==> src/rtl/game_pkg.sv <==
`default_nettype none
// ============================================================================
//  Module  : game_pkg
//  Brief   : Shared types and constants for the random-share arbiter slice.
//  Revision: 1.0
// ============================================================================
package game_pkg;

  localparam int LFSR_WIDTH = 10;
  localparam int LFSR_TAP   = 3;
  localparam int STEP_CNT_W = 4;

  typedef enum logic [1:0] {
    IDLE  = 2'd0,
    STEP  = 2'd1,
    ISSUE = 2'd2
  } rsa_state_t;

endpackage
`default_nettype wire

==> src/rtl/rsa_lfsr_core.sv <==
`default_nettype none
// ============================================================================
//  Module  : rsa_lfsr_core
//  Brief   : XNOR LFSR with seed load, step enable and all-ones lock-up guard.
//  Revision: 1.0
// ============================================================================
module rsa_lfsr_core
  import game_pkg::*;
#(
  parameter int WIDTH = LFSR_WIDTH
) (
  input  logic             clk,
  input  logic             reset,
  input  logic             step_i,
  input  logic             load_i,
  input  logic [WIDTH-1:0] load_val_i,
  output logic [WIDTH-1:0] next_o
);

  logic [WIDTH-1:0] lfsr_q;
  logic [WIDTH-1:0] lfsr_d;

  // Loading all-ones would lock the XNOR LFSR, so it is mapped to zero.
  always_comb begin
    lfsr_d = lfsr_q;
    if (load_i) begin
      lfsr_d = (&load_val_i) ? '0 : load_val_i;
    end else if (&lfsr_q) begin
      lfsr_d = '0;
    end else if (step_i) begin
      lfsr_d = {~(lfsr_q[0] ^ lfsr_q[LFSR_TAP]), lfsr_q[WIDTH-1:1]};
    end
  end

  always_ff @(posedge clk or posedge reset) begin
    if (reset) begin
      lfsr_q <= '0;
    end else begin
      lfsr_q <= lfsr_d;
    end
  end

  assign next_o = lfsr_d;

endmodule
`default_nettype wire

==> src/rtl/rand_share_arbiter.sv <==
`default_nettype none
// ============================================================================
//  Module  : rand_share_arbiter
//  Brief   : Round-robin sharing of one LFSR; each winner gets a fresh draw.
//  Revision: 1.0
// ============================================================================
module rand_share_arbiter
  import game_pkg::*;
#(
  parameter int NUM_REQ = 4,
  parameter int WIDTH   = LFSR_WIDTH,
  parameter int STEPS   = 3
) (
  input  logic               clk,
  input  logic               reset,
  input  logic [NUM_REQ-1:0] req,
  input  logic               seed_load,
  input  logic [WIDTH-1:0]   seed_val,
  output logic [NUM_REQ-1:0] gnt,
  output logic               rand_valid,
  output logic [WIDTH-1:0]   rand_data,
  output logic               busy
);

  localparam int IDX_W = (NUM_REQ > 1) ? $clog2(NUM_REQ) : 1;

  rsa_state_t              state_q;
  logic [IDX_W-1:0]        winner_q;
  logic [IDX_W-1:0]        rr_ptr_q;
  logic [STEP_CNT_W-1:0]   step_cnt_q;
  logic [NUM_REQ-1:0]      gnt_q;
  logic                    rand_valid_q;
  logic [WIDTH-1:0]        rand_data_q;

  logic [IDX_W-1:0]        win_idx;
  logic                    win_found;
  int                      cand;
  logic [WIDTH-1:0]        lfsr_next;

  rsa_lfsr_core #(
    .WIDTH (WIDTH)
  ) u_lfsr (
    .clk        (clk),
    .reset      (reset),
    .step_i     (state_q == STEP),
    .load_i     (seed_load),
    .load_val_i (seed_val),
    .next_o     (lfsr_next)
  );

  // First requester at or after rr_ptr, wrapping around.
  always_comb begin
    win_found = 1'b0;
    win_idx   = '0;
    cand      = 0;
    for (int k = 0; k < NUM_REQ; k++) begin
      cand = (int'(rr_ptr_q) + k) % NUM_REQ;
      if (!win_found && req[IDX_W'(cand)]) begin
        win_found = 1'b1;
        win_idx   = IDX_W'(cand);
      end
    end
  end

  always_ff @(posedge clk or posedge reset) begin
    if (reset) begin
      state_q      <= IDLE;
      winner_q     <= '0;
      rr_ptr_q     <= '0;
      step_cnt_q   <= '0;
      gnt_q        <= '0;
      rand_valid_q <= 1'b0;
      rand_data_q  <= '0;
    end else begin
      case (state_q)
        IDLE: begin
          if (win_found) begin
            winner_q   <= win_idx;
            step_cnt_q <= STEP_CNT_W'(STEPS - 1);
            state_q    <= STEP;
          end
        end
        STEP: begin
          if (step_cnt_q == '0) begin
            gnt_q        <= NUM_REQ'(1) << winner_q;
            rand_valid_q <= 1'b1;
            rand_data_q  <= lfsr_next;
            state_q      <= ISSUE;
          end else begin
            step_cnt_q <= step_cnt_q - STEP_CNT_W'(1);
          end
        end
        ISSUE: begin
          rr_ptr_q     <= (winner_q == IDX_W'(NUM_REQ - 1)) ? '0 : winner_q + IDX_W'(1);
          gnt_q        <= '0;
          rand_valid_q <= 1'b0;
          rand_data_q  <= '0;
          state_q      <= IDLE;
        end
        default: begin
          state_q <= IDLE;
        end
      endcase
    end
  end

  assign gnt        = gnt_q;
  assign rand_valid = rand_valid_q;
  assign rand_data  = rand_data_q;
  assign busy       = (state_q != IDLE);

endmodule
`default_nettype wire

==> config.mk <==
export PLATFORM = ihp-sg13g2
export DESIGN_NAME = rand_share_arbiter
export DESIGN_NICKNAME = d
export VERILOG_FILES = /design/src/rtl/game_pkg.sv /design/src/rtl/rsa_lfsr_core.sv /design/src/rtl/rand_share_arbiter.sv
export SDC_FILE = /design/constraint.sdc
export NUM_CORES = 1
export LEC_CHECK = 0
export BUFFER_PORTS_ARGS = -buffer_cell sg13g2_buf_2
export CORE_MARGIN = 20
export CORE_UTILIZATION = 51
export DETAILED_ROUTE_END_ITERATION = 8
export GPL_TIMING_DRIVEN = 0
export PLACE_DENSITY = 0.82
export SLEW_MARGIN = 20
export SYNTH_ARGS = -nofsm -noshare
export SYNTH_HDL_FRONTEND = slang
export SYNTH_SLANG_ARGS = --single-unit
==> constraint.sdc <==
create_clock -name clk -period 1 [get_ports clk]
set_input_delay 0.2 -clock clk [delete_from_list [all_inputs] [get_ports clk]]
set_output_delay 0.2 -clock clk [all_outputs]
set_load 0.1 [all_outputs]
==> run summary, run 1 <==
======================================================================================
Mean instance size in the synthesized netlist ...........................   15.8 sq um
Final setup viols .......................................................           14
Detailed-route DRC error count ..........................................            0
DP Wirelength ...........................................................      5730 um
Detailed-router iteration count before antenna repair ...................            4
ANT nets after route ....................................................            0
Worst Tran Pin Value ....................................................     0.253 ns
Setup WS post-layout ....................................................    -0.169 ns
Max stage delay on crit path ............................................      0.19 ns
Synthesized area ........................................................   3390 sq um
Startpoint type of the worst setup path .................................         flop
Metal2 WL ...............................................................      4510 um
Share of cells above drive strength 1 ...................................        27.7%
TritonCTS Buffers .......................................................            9
Antenna Cells ...........................................................            0
Hold/Removal Path Class ................................................. input port to flop
Nets ....................................................................          315
Crit path time final ....................................................      1.17 ns
Worst ir drop on vdd ....................................................      13.9 mV
Grt total ovfl ..........................................................            0
Setup repair after global routing missed its margin .....................         true
Insertion delay to the later sink of the worst-skew pair ................      0.23 ns
Required time at the endpoint of the critical path ......................      1.10 ns
Total design power ......................................................      6960 uW
Layout Skew .............................................................   0.00934 ns
Max FO, Critical Path ...................................................            8
Period Utilization, post-route ..........................................         117%
Clock net sink count ....................................................           35
Effective utilization at floorplan ......................................        55.3%
Global-route wire length before repair ..................................     13000 um
Number of buffers inserted by port buffering ............................           32
Max Clock Freq ..........................................................      856 MHz
Warnings from Yosys .....................................................            1
X dimension of the die ..................................................       122 um
Root buffer cell ........................................................        buf_4
DIE AREA ................................................................  14800 sq um
Flop and latch count out of synthesis ...................................           35
Failing checks .......................................................... setup timing
Area Growth Syn to Fin ..................................................        33.7%
Fraction of the yosys area taken by sequential cells ....................        50.6%
Synthesized instance count ..............................................          215
TritonCTS clock tree ....................................................        built
Worst Hold Margin .......................................................     0.150 ns
Amount of wire on Metal4 after detailed routing .........................       780 um
Total via count after detailed routing ..................................         2066
Leakage Power ...........................................................     0.142 uW
Routed wire length ......................................................      9020 um
Type of the setup path with the least slack ............................. flop to flop
Total length of routed Metal3 wires .....................................      3730 um
Top cell family by delay on the critical path ........................... simple AND/OR/NAND/NOR gates
Number of global-route vias before repair ...............................         1936
Top-Level Pins ..........................................................           33
Clock-pin slew on the worst setup and hold paths ........................      0.05 ns
Standard cell core area .................................................   6130 sq um
WL per Instance .........................................................      29.8 um
Run status .............................................................. finished, violations left
Cell row count ..........................................................           20
Number of hold buffers added after cts ..................................            0
Crit path capture type ..................................................         flop
Count of buffering cells on the critical path with inverters included ...            4
Max_slew headroom .......................................................        89.9%
Cell repeated most along the worst path .................................        buf_8
Initial detailed-routing violation count ................................          174
Largest net degree at the start of global routing .......................            9
Layout filler cell count ................................................          244
Cell at the slowest stage of the critical path ..........................     dfrbpq_2
Hold violation total from the final report ..............................            0
Tap cell instance count .................................................            0
Number of antenna violations at the first check in global routing .......            0
Power per standard cell area ............................................ 1540 nW/um^2
Total Negative Setup Slacks .............................................     -1.67 ns
Pins over their fanout limit ............................................            0
Height of the die .......................................................       122 um
Htree depth .............................................................            3
Clk buf depth ...........................................................            2
Weighted congestion reported at the end of routability-driven placement .        0.494
Worst-path cell chain ................................................... or2_1 -> or3_1 -> buf_8 -> buf_8 -> buf_8 -> buf_16 -> a22oi_1 -> o21ai_1
Total GRT Usage .........................................................        8.17%
Post-synthesis net count ................................................          232
Number of pins with negative max-slew slack in the final report .........            0
Library cells used by synthesis .........................................           25
Routed via count divided by cell count ..................................         6.82
CP Data Arrival Time ....................................................      1.27 ns
Max Cap Viol ............................................................            0
======================================================================================
## power by group
part	total (uW)	internal (uW)	switching, uW
Clock	720	367	353
Sequential	2820	2600	216
Combinational	3420	1350	2070
Total	6960	4320	2640
## layout by cell type (no fill, tap or decap), types with 3 or more instances in the layout
master,synthesis,layout
buf_16,0,3
o21ai_1,33,33
nor4_2,0,3
dfrbpq_2,0,6
a22oi_1,11,11
dfrbpq_1,35,29
a221oi_1,3,3
nand3_1,19,19
buf_8,0,11
and2_1,20,20
buf_1,13,37
inv_1,6,10
a21oi_1,12,11
or2_2,0,3
buf_4,4,13
nand2_1,17,17
buf_2,2,38
nor4_1,11,8
nand2b_1,7,6
and4_1,4,4
## synthesized netlist by cell type
| cell type | number | share of area [%] |
|---|---|---|
| nor4_1 | 11 | 3.5 |
| or3_1 | 1 | 0.37 |
| nand3_1 | 19 | 5.1 |
| dfrbpq_1 | 35 | 51 |
| a21oi_1 | 12 | 3.2 |
| nor2b_1 | 2 | 0.54 |
| nand4_1 | 2 | 0.64 |
| inv_1 | 6 | 0.96 |
| a221oi_1 | 3 | 1.3 |
| and4_1 | 4 | 1.7 |
| and2_1 | 20 | 5.4 |
| a21o_1 | 1 | 0.37 |
| inv_4 | 1 | 0.32 |
| nand3b_1 | 1 | 0.37 |
| nor3_1 | 3 | 0.80 |
| a22oi_1 | 11 | 3.5 |
| nand2b_1 | 7 | 1.9 |
| buf_2 | 2 | 0.54 |
| buf_4 | 4 | 1.7 |
| xor2_1 | 1 | 0.43 |
| nand2_1 | 17 | 3.6 |
| nor2_1 | 2 | 0.43 |
| or2_1 | 4 | 1.1 |
| buf_1 | 13 | 2.8 |
| o21ai_1 | 33 | 8.8 |
## through the flow
step | utilization [%] | instances | area, sq um | worst slack [ns]
finish | 73.9 | 303 | 4530 | -0.169
global route | 73.9 | 303 | 4530 | -0.214
CTS | 70.9 | 297 | 4350 | -0.150
detailed placement | 62.7 | 267 | 3840 | -0.475
global placement | 60.3 | 247 | 3700 | -0.100
floorplan | - | 215 | 3410 | -0.00640
## state kept, by name (all words and copies together), names as in the netlist
| signal | cells |
|---|---|
| rand_data | 10 |
| rr_ptr_q | 2 |
| u_lfsr.lfsr_q | 10 |
| step_cnt_q | 4 |
| rand_valid | 1 |
| winner_q | 2 |
| state_q | 2 |
| gnt | 4 |
## cell families (layout without fill, tap and decap cells)
logic type | after synthesis | after routing | synth area share, %
flip-flops | 35 | 35 | 50.6
buffers and inverters | 26 | 114 | 6.32
AND/OR/NAND/NOR | 93 | 93 | 25.4
AO/OA/AOI/OAI | 60 | 60 | 17.2
XOR/XNOR | 1 | 1 | 0.428
## area by class of cell
type	count	area, sq um	share of cell area [%]
plain buffers	12	123	2.72
clock buffers	11	145	3.20
clock inverters	5	27.2	0.601
inverters	7	52.6	1.16
multi-input cells	154	1530	33.7
flip-flops and latches	35	1730	38.1
repair buffers	79	929	20.5
## metal layers
layer / track usage [%] / part of all wire, % / vias to the layer above
Metal5: 0 / 0 / -
Metal2: 21.5 / 50 / 946
Metal1: - / - / 973
Metal3: 11.9 / 41 / 147
Metal4: 0.558 / 8.6 / 0
## worst paths after layout
check                      slack [ns]     startpoint  depth (start not counted)               end
hold reg to reg                  0.30         gnt[0]                          2            gnt[0]
setup reg to reg                -0.17  step_cnt_q[0]                          8      rand_data[3]
max in group asynchronous        0.07          reset                          5  u_lfsr.lfsr_q[6]
setup / recovery                -0.17  step_cnt_q[0]                          8      rand_data[3]
hold / removal                   0.15    seed_val[2]                          3  u_lfsr.lfsr_q[2]
min in group asynchronous        0.43          reset                          3  u_lfsr.lfsr_q[8]
## worst reg2reg max path, stage by stage, from the launching register on
cell and delay (ns):
dfrbpq_2 0.19, or2_1 0.15, or3_1 0.19, buf_8 0.10
buf_8 0.08, buf_8 0.08, buf_16 0.07, a22oi_1 0.10
o21ai_1 0.08
## repair_timing
item / in CTS / in global routing
setup endpoints to repair: 41 / 30
setup buffers: 17 / 10
pin swaps: 4 / 10
resized for setup: 42 / 25
Note: power is estimated with default switching activity, not from simulation.
==> inputs of run 2 (changes only) <==
--- a/config.mk
+++ b/config.mk
@@ -7,10 +7,10 @@
 export LEC_CHECK = 0
 export BUFFER_PORTS_ARGS = -buffer_cell sg13g2_buf_2
 export CORE_MARGIN = 20
-export CORE_UTILIZATION = 51
+export CORE_UTILIZATION = 60
 export DETAILED_ROUTE_END_ITERATION = 8
 export GPL_TIMING_DRIVEN = 0
-export PLACE_DENSITY = 0.82
+export PLACE_DENSITY = 0.9
 export SLEW_MARGIN = 20
 export SYNTH_ARGS = -nofsm -noshare
 export SYNTH_HDL_FRONTEND = slang
==> constraint.sdc (replaced) <==
create_clock -name clk -period 1.5 [get_ports clk]
set_input_delay 0.3 -clock clk [delete_from_list [all_inputs] [get_ports clk]]
set_output_delay 0.3 -clock clk [all_outputs]
set_load 0.1 [all_outputs]
==> run summary, run 2 (same netlist as run 1, synthesis figures left out) <==
======================================================================================
Run status .............................................................. complete, no violations
Total Negative Setup Slacks .............................................         0 ns   +1.67 ns
Power per standard cell area ............................................ 1000 nW/um^2   -35%
Net switching fraction of the power .....................................        38.5%   +0.55 points
Nets ....................................................................          296   -6.0%
Cell at the slowest stage of the critical path ..........................     dfrbpq_1
Worst Tran Pin Value ....................................................     0.237 ns   -0.0163 ns
CP Data Arrival Time ....................................................      1.49 ns   +0.22 ns
Timing endpoint of the critical path .................................... rand_data[9]
Initial detailed-routing violation count ................................          207   +19%
Crit path capture type ..................................................         flop
Most used cells in the layout excluding fill and tap cells .............. buf_2, dfrbpq_1, o21ai_1
Top cell family by delay on the critical path ........................... buffers and inverters
Post-placement setup slack ..............................................    0.0620 ns   +0.537 ns
Final instance count without filler cells ...............................          282   -6.9%
Max Cap Viol ............................................................            0   unchanged
Cell repeated most along the worst path .................................        buf_2
Required time at the endpoint of the critical path ......................      1.59 ns   +0.49 ns
Number of pins with negative max-slew slack in the final report .........            0   unchanged
ANT nets after route ....................................................            0   unchanged
Number of global-route vias before repair ...............................         1883   -2.7%
Share of cells above drive strength 1 ...................................        17.7%   -10 points
Path length in cells of the critical path ...............................           10   +2
Total GRT Usage .........................................................        8.41%   +0.24 points
Worst setup path startpoint .............................................   state_q[0]
Combined flip-flop and latch cell area ..................................   1710 sq um   -0.63%
Area of the multi-input gates ...........................................   1460 sq um   -4.4%
Max FO, Critical Path ...................................................            8   unchanged
Root buffer cell ........................................................        buf_4
TritonCTS Buffers .......................................................            9   unchanged
Crit path time final ....................................................      1.40 ns   +0.233 ns
Flop2flop setup slack ...................................................       0.1 ns   +0.27 ns
Clock net sink count ....................................................           35   unchanged
Share of total power in sequential cells ................................        46.8%   +6.3 points
Worst-path cell chain ................................................... nand2b_1 -> buf_2 -> or3_1 -> buf_4 -> buf_2 -> inv_4 -> nand3b_1 -> buf_4 -> buf_2 -> o21ai_1
Largest net degree at the start of global routing .......................            9   unchanged
Detailed-route DRC error count ..........................................            0   unchanged
Period Utilization, post-route ..........................................        93.5%   -23 points
Antenna Cells ...........................................................            0   unchanged
Htree depth .............................................................            3   unchanged
WL per Instance .........................................................      26.1 um   -12%
Worst flop-to-flop path startpoint ......................................   state_q[0]
Hold/Removal Path Class ................................................. input port to flop
Area Growth Syn to Fin ..................................................        17.8%
Detailed-router iteration count before antenna repair ...................            4   unchanged
DP Wirelength ...........................................................      5720 um   -0.23%
Routed wire length ......................................................      7360 um   -18%
Combinational group share of total power ................................        42.0%   -7.1 points
TritonCTS clock tree ....................................................        built
Number of buffers inserted by port buffering ............................           32   unchanged
Setup bufs post-CTS .....................................................            0   -17
Cell row count ..........................................................           19   -5.0%
Height of the die .......................................................       115 um   -5.2%
Count of buffering cells on the critical path with inverters included ...            6   +2
Most common cell after layout, fill and taps aside ......................        buf_2
Startpoint type of the worst setup path .................................         flop
Worst ir drop on vdd ....................................................      7.22 mV   -48%
Setup WS post-layout ....................................................    0.0978 ns   +0.267 ns
Internal power contribution .............................................      2460 uW   -43%
Top-Level Pins ..........................................................           33   unchanged
DIE AREA ................................................................  13300 sq um   -10%
Layout filler cell count ................................................          241   -1.2%
X dimension of the die ..................................................       115 um   -5.2%
Layout Skew .............................................................   0.00745 ns   -0.00190 ns
Number of hold buffers added after cts ..................................            0   unchanged
Hold violation total from the final report ..............................            0   unchanged
Leakage Power ...........................................................     0.111 uW   -22%
Global-route wire length before repair ..................................     11800 um   -9.0%
Clock network power share ...............................................        11.2%   +0.8 points
Clk buf depth ...........................................................            2   unchanged
Max Clock Freq ..........................................................      713 MHz   -17%
Worst R2R Path Depth ....................................................           10   +2
Final setup viols .......................................................            0   -14
Max_slew headroom .......................................................        90.6%   +0.65 points
Max stage delay on crit path ............................................      0.23 ns   +0.04 ns
Routed via count divided by cell count ..................................         6.80   -0.20%
Pins over their fanout limit ............................................            0   unchanged
Insertion delay to the later sink of the worst-skew pair ................      0.23 ns   about the same
Weighted congestion reported at the end of routability-driven placement .        0.484   -2.0%
Placed cell count .......................................................          268   +0.37%
Grt total ovfl ..........................................................            0   unchanged
Total via count after detailed routing ..................................         1919   -7.1%
Reg-to-reg critical path endpoint ....................................... rand_data[9]
Effective utilization at floorplan ......................................        63.0%   +7.8 points
Tap cell instance count .................................................            0   unchanged
Number of antenna violations at the first check in global routing .......            0   unchanged
Setup repair after global routing missed its margin .....................        false
Clock-pin slew on the worst setup and hold paths ........................      0.04 ns   about the same
Type of the setup path with the least slack ............................. flop to flop
Post-layout utilization of the core .....................................        74.3%   +0.38 points
Standard cell core area .................................................   5380 sq um   -12%
Net switching component of the power ....................................      1540 uW   -42%
======================================================================================
run 2: metrics by stage:
step	cell area [sq um]	hold slack, ns	power, uW
after floorplan	3390	0.263	3110
after global placement	3680	0.275	3440
after detailed placement	3830	0.277	3540
after CTS	3990	0.273	4010
after global routing	3990	0.264	4210
final	3990	0.279	4010
run 2: per-layer routing:
metal / vias up / GRT usage, % / wire length, um / share of wire (%)
Metal3: 121 / 12.0 / 3020 / 41
Metal5: - / 0 / 13 / 0.18
Metal4: 2 / 0 / 624 / 8.5
Metal1: 934 / - / - / -
Metal2: 862 / 23.0 / 3710 / 50
run 2: how the worst min path moves through the flow:
stage                     start                to  slack (ns)  cells past startpoint
CTS                 seed_val[6]  u_lfsr.lfsr_q[6]        0.27                      3
finish              seed_val[6]  u_lfsr.lfsr_q[6]        0.28                      3
global placement    rr_ptr_q[0]       rr_ptr_q[0]        0.27                      2
detailed placement  rr_ptr_q[0]       rr_ptr_q[0]        0.28                      2
global route        seed_val[8]  u_lfsr.lfsr_q[8]        0.26                      3
floorplan           rr_ptr_q[0]       rr_ptr_q[0]        0.26                      2
run 2: worst register-to-register path, stage delays in order, from the launching register on:
cell      delay (ns)
dfrbpq_1        0.23
nand2b_1        0.09
buf_2           0.12
or3_1           0.14
buf_4           0.08
buf_2           0.13
inv_4           0.05
nand3b_1        0.09
buf_4           0.10
buf_2           0.12
o21ai_1         0.12
run 2: what timing repair did:
action	in CTS	in global routing
endpoints found under the hold margin	0	0
resized for setup	0	2
endpoints found under the setup margin	0	10
run 2: layout make-up:
class	count	share of cell area, %
buffer	19	4.27
clock inverter	5	0.682
timing repair buffer	53	11.2
sequential	35	42.9
inverter	7	1.09
multi-input combinational	154	36.6
clock buffer	9	3.27
run 2: power by group through the flow:
stage | Clock (uW) | Combinational [uW] | Sequential [uW]
2_1_floorplan | 0 | 787 | 2320
3_3_place_gp | 0 | 1560 | 1870
3_5_place_dp | 0 | 1660 | 1890
4_1_cts | 456 | 1680 | 1870
5_1_grt | 497 | 1810 | 1900
6_report | 448 | 1680 | 1880
==> inputs of run 3 (changes only) <==
--- a/config.mk
+++ b/config.mk
@@ -5,7 +5,7 @@
 export SDC_FILE = /design/constraint.sdc
 export NUM_CORES = 1
 export LEC_CHECK = 0
-export BUFFER_PORTS_ARGS = -buffer_cell sg13g2_buf_2
+export BUFFER_PORTS_ARGS = -buffer_cell sg13g2_buf_1
 export CORE_MARGIN = 20
 export CORE_UTILIZATION = 60
 export DETAILED_ROUTE_END_ITERATION = 8
==> run summary, run 3 (same netlist as run 1, synthesis figures left out) <==
======================================================================================
Cell repeated most along the worst path .................................        buf_2
Routed via count divided by cell count ..................................         6.74   -0.95%
Global-route wire length before repair ..................................     11600 um   -1.6%
Number of pins with negative max-slew slack in the final report .........            0   unchanged
X dimension of the die ..................................................       115 um   unchanged
Total GRT Usage .........................................................        8.22%   -0.19 points
Standard cell core area .................................................   5380 sq um   unchanged
Weighted congestion reported at the end of routability-driven placement .        0.484   about the same
Max FO, Critical Path ...................................................            8   unchanged
Post-layout utilization of the core .....................................        73.0%   -1.2 points
Initial detailed-routing violation count ................................          208   +0.48%
Count of buffering cells on the critical path with inverters included ...            5   -1
Crit path time final ....................................................      1.36 ns   -0.0414 ns
Max_slew headroom .......................................................        82.9%   -7.6 points
Total via count after detailed routing ..................................         1894   -1.3%
Cell at the slowest stage of the critical path ..........................     dfrbpq_1
Power per standard cell area ............................................ 1010 nW/um^2   +0.44%
Period Utilization, post-route ..........................................        90.7%   -2.8 points
Most common cell after layout, fill and taps aside ......................        buf_1
Crit path capture type ..................................................         flop
Type of the setup path with the least slack ............................. flop to flop
Detailed-router iteration count before antenna repair ...................            4   unchanged
Top cell family by delay on the critical path ........................... buffers and inverters
Post-placement setup slack ..............................................    0.0595 ns   -0.00251 ns
Height of the die .......................................................       115 um   unchanged
Tap cell instance count .................................................            0   unchanged
Post-detailed-placement cell area .......................................   3770 sq um   -1.7%
Max stage delay on crit path ............................................      0.21 ns   -0.02 ns
Top-Level Pins ..........................................................           33   unchanged
Number of antenna violations at the first check in global routing .......            0   unchanged
Clk buf depth ...........................................................            2   unchanged
Run status .............................................................. complete, no violations
TritonCTS Buffers .......................................................            9   unchanged
Root buffer cell ........................................................        buf_4
Max Cap Viol ............................................................            0   unchanged
Routed wire length ......................................................      7290 um   -1.0%
WL per Instance .........................................................      25.9 um   -0.65%
DP Wirelength ...........................................................      5710 um   about the same
Htree depth .............................................................            3   unchanged
Most used cells in the layout excluding fill and tap cells .............. buf_1, dfrbpq_1, o21ai_1
Clock-pin slew on the worst setup and hold paths ........................      0.04 ns   about the same
Max Clock Freq ..........................................................      735 MHz   +3.0%
Combined flip-flop and latch cell area ..................................   1710 sq um   unchanged
Amount of wire on Metal4 after detailed routing .........................       515 um   -17%
Share of cells above drive strength 1 ...................................        6.41%   -11 points
Antenna Cells ...........................................................            0   unchanged
Startpoint type of the worst setup path .................................         flop
Layout filler cell count ................................................          265   +10%
Metal2 WL ...............................................................      3720 um   +0.43%
Hold violation total from the final report ..............................            0   unchanged
Layout Skew .............................................................   0.00497 ns   -0.00248 ns
CP Data Arrival Time ....................................................      1.45 ns   -0.04 ns
Detailed-route DRC error count ..........................................            0   unchanged
Total Negative Setup Slacks .............................................         0 ns   unchanged
ANT nets after route ....................................................            0   unchanged
Area of the multi-input gates ...........................................   1460 sq um   unchanged
Cell row count ..........................................................           19   unchanged
Area Growth Syn to Fin ..................................................        15.9%
Setup WS post-layout ....................................................     0.139 ns   +0.0414 ns
Number of buffers inserted by port buffering ............................           32   unchanged
Grt total ovfl ..........................................................            0   unchanged
Nets ....................................................................          295   -0.34%
Hold/Removal Path Class ................................................. input port to flop
Required time at the endpoint of the critical path ......................      1.59 ns   about the same
Pins over their fanout limit ............................................            0   unchanged
Setup repair after global routing missed its margin .....................        false
TritonCTS clock tree ....................................................        built
DIE AREA ................................................................  13300 sq um   unchanged
Worst ir drop on vdd ....................................................      6.13 mV   -15%
Number of global-route vias before repair ...............................         1863   -1.1%
Largest net degree at the start of global routing .......................            9   unchanged
Layout Cell Area excl Fill ..............................................   3930 sq um   -1.6%
Insertion delay to the later sink of the worst-skew pair ................      0.22 ns   about the same
Worst Tran Pin Value ....................................................     0.428 ns   +0.191 ns
Worst-path cell chain ................................................... nand2b_1 -> buf_2 -> or3_1 -> buf_4 -> buf_2 -> buf_2 -> buf_1 -> nand3_1 -> o21ai_1
Total length of routed Metal3 wires .....................................      3050 um   +1.1%
Leakage Power ...........................................................     0.109 uW   -1.6%
Effective utilization at floorplan ......................................        63.0%   unchanged
Final setup viols .......................................................            0   unchanged
Clock net sink count ....................................................           35   unchanged
======================================================================================
## run 3: cell types whose count changed in the layout (fill, tap and decap cells not counted), sizes merged
cell  before  now
buf       81   80
## run 3: what timing repair did
action,in CTS,in global routing
hold buffers,0,0
setup endpoints to repair,0,11
setup buffers,0,0
resized for setup,0,2
## run 3: power by group
group,switching (uW),internal (uW)
clock network,217,229
registers,141,1730
logic,1180,469
total,1530,2420
## run 3: stage by stage
stage / hold WS, ns / instances / power [uW]
floorplan: 0.263 / 215 / 3110
global placement: 0.273 / 247 / 3400
detailed placement: 0.277 / 267 / 3500
CTS: 0.269 / 281 / 3950
global route: 0.266 / 281 / 4160
finish: 0.278 / 281 / 3960
## run 3: worst register-to-register path, stage delays in order (launching register included)
cell      delay, ns
dfrbpq_1       0.21
nand2b_1       0.08
buf_2          0.12
or3_1          0.10
buf_4          0.09
buf_2          0.14
buf_2          0.12
buf_1          0.19
nand3_1        0.12
o21ai_1        0.06
## run 3: path summary, 6_finish.rpt
path	startpoint	endpoint	slack, ns	cells after the start
max	state_q[1]	gnt[2]	0.14	9
max reg2reg	state_q[1]	gnt[2]	0.14	9
min reg2reg	rr_ptr_q[0]	rr_ptr_q[0]	0.28	2
min	seed_val[1]	u_lfsr.lfsr_q[1]	0.28	3
max in group asynchronous	reset	rand_data[7]	0.57	4
min in group asynchronous	reset	step_cnt_q[3]	0.36	2
## run 3: cell type report
class	count	area share [%]
flip-flops and latches	35	43.6
multi-input cells	154	37.2
repair buffers	52	9.70
plain buffers	19	4.34
clock buffers	9	3.33
inverters	7	1.11
clock inverters	5	0.693
## run 3: metal layers
metal | vias up | share of wire [%] | GRT usage (%)
Metal3 | 103 | 42 | 12.1
Metal4 | 0 | 7.1 | 0.520
Metal5 | - | 0 | 0
Metal1 | 927 | - | -
Metal2 | 864 | 51 | 21.5
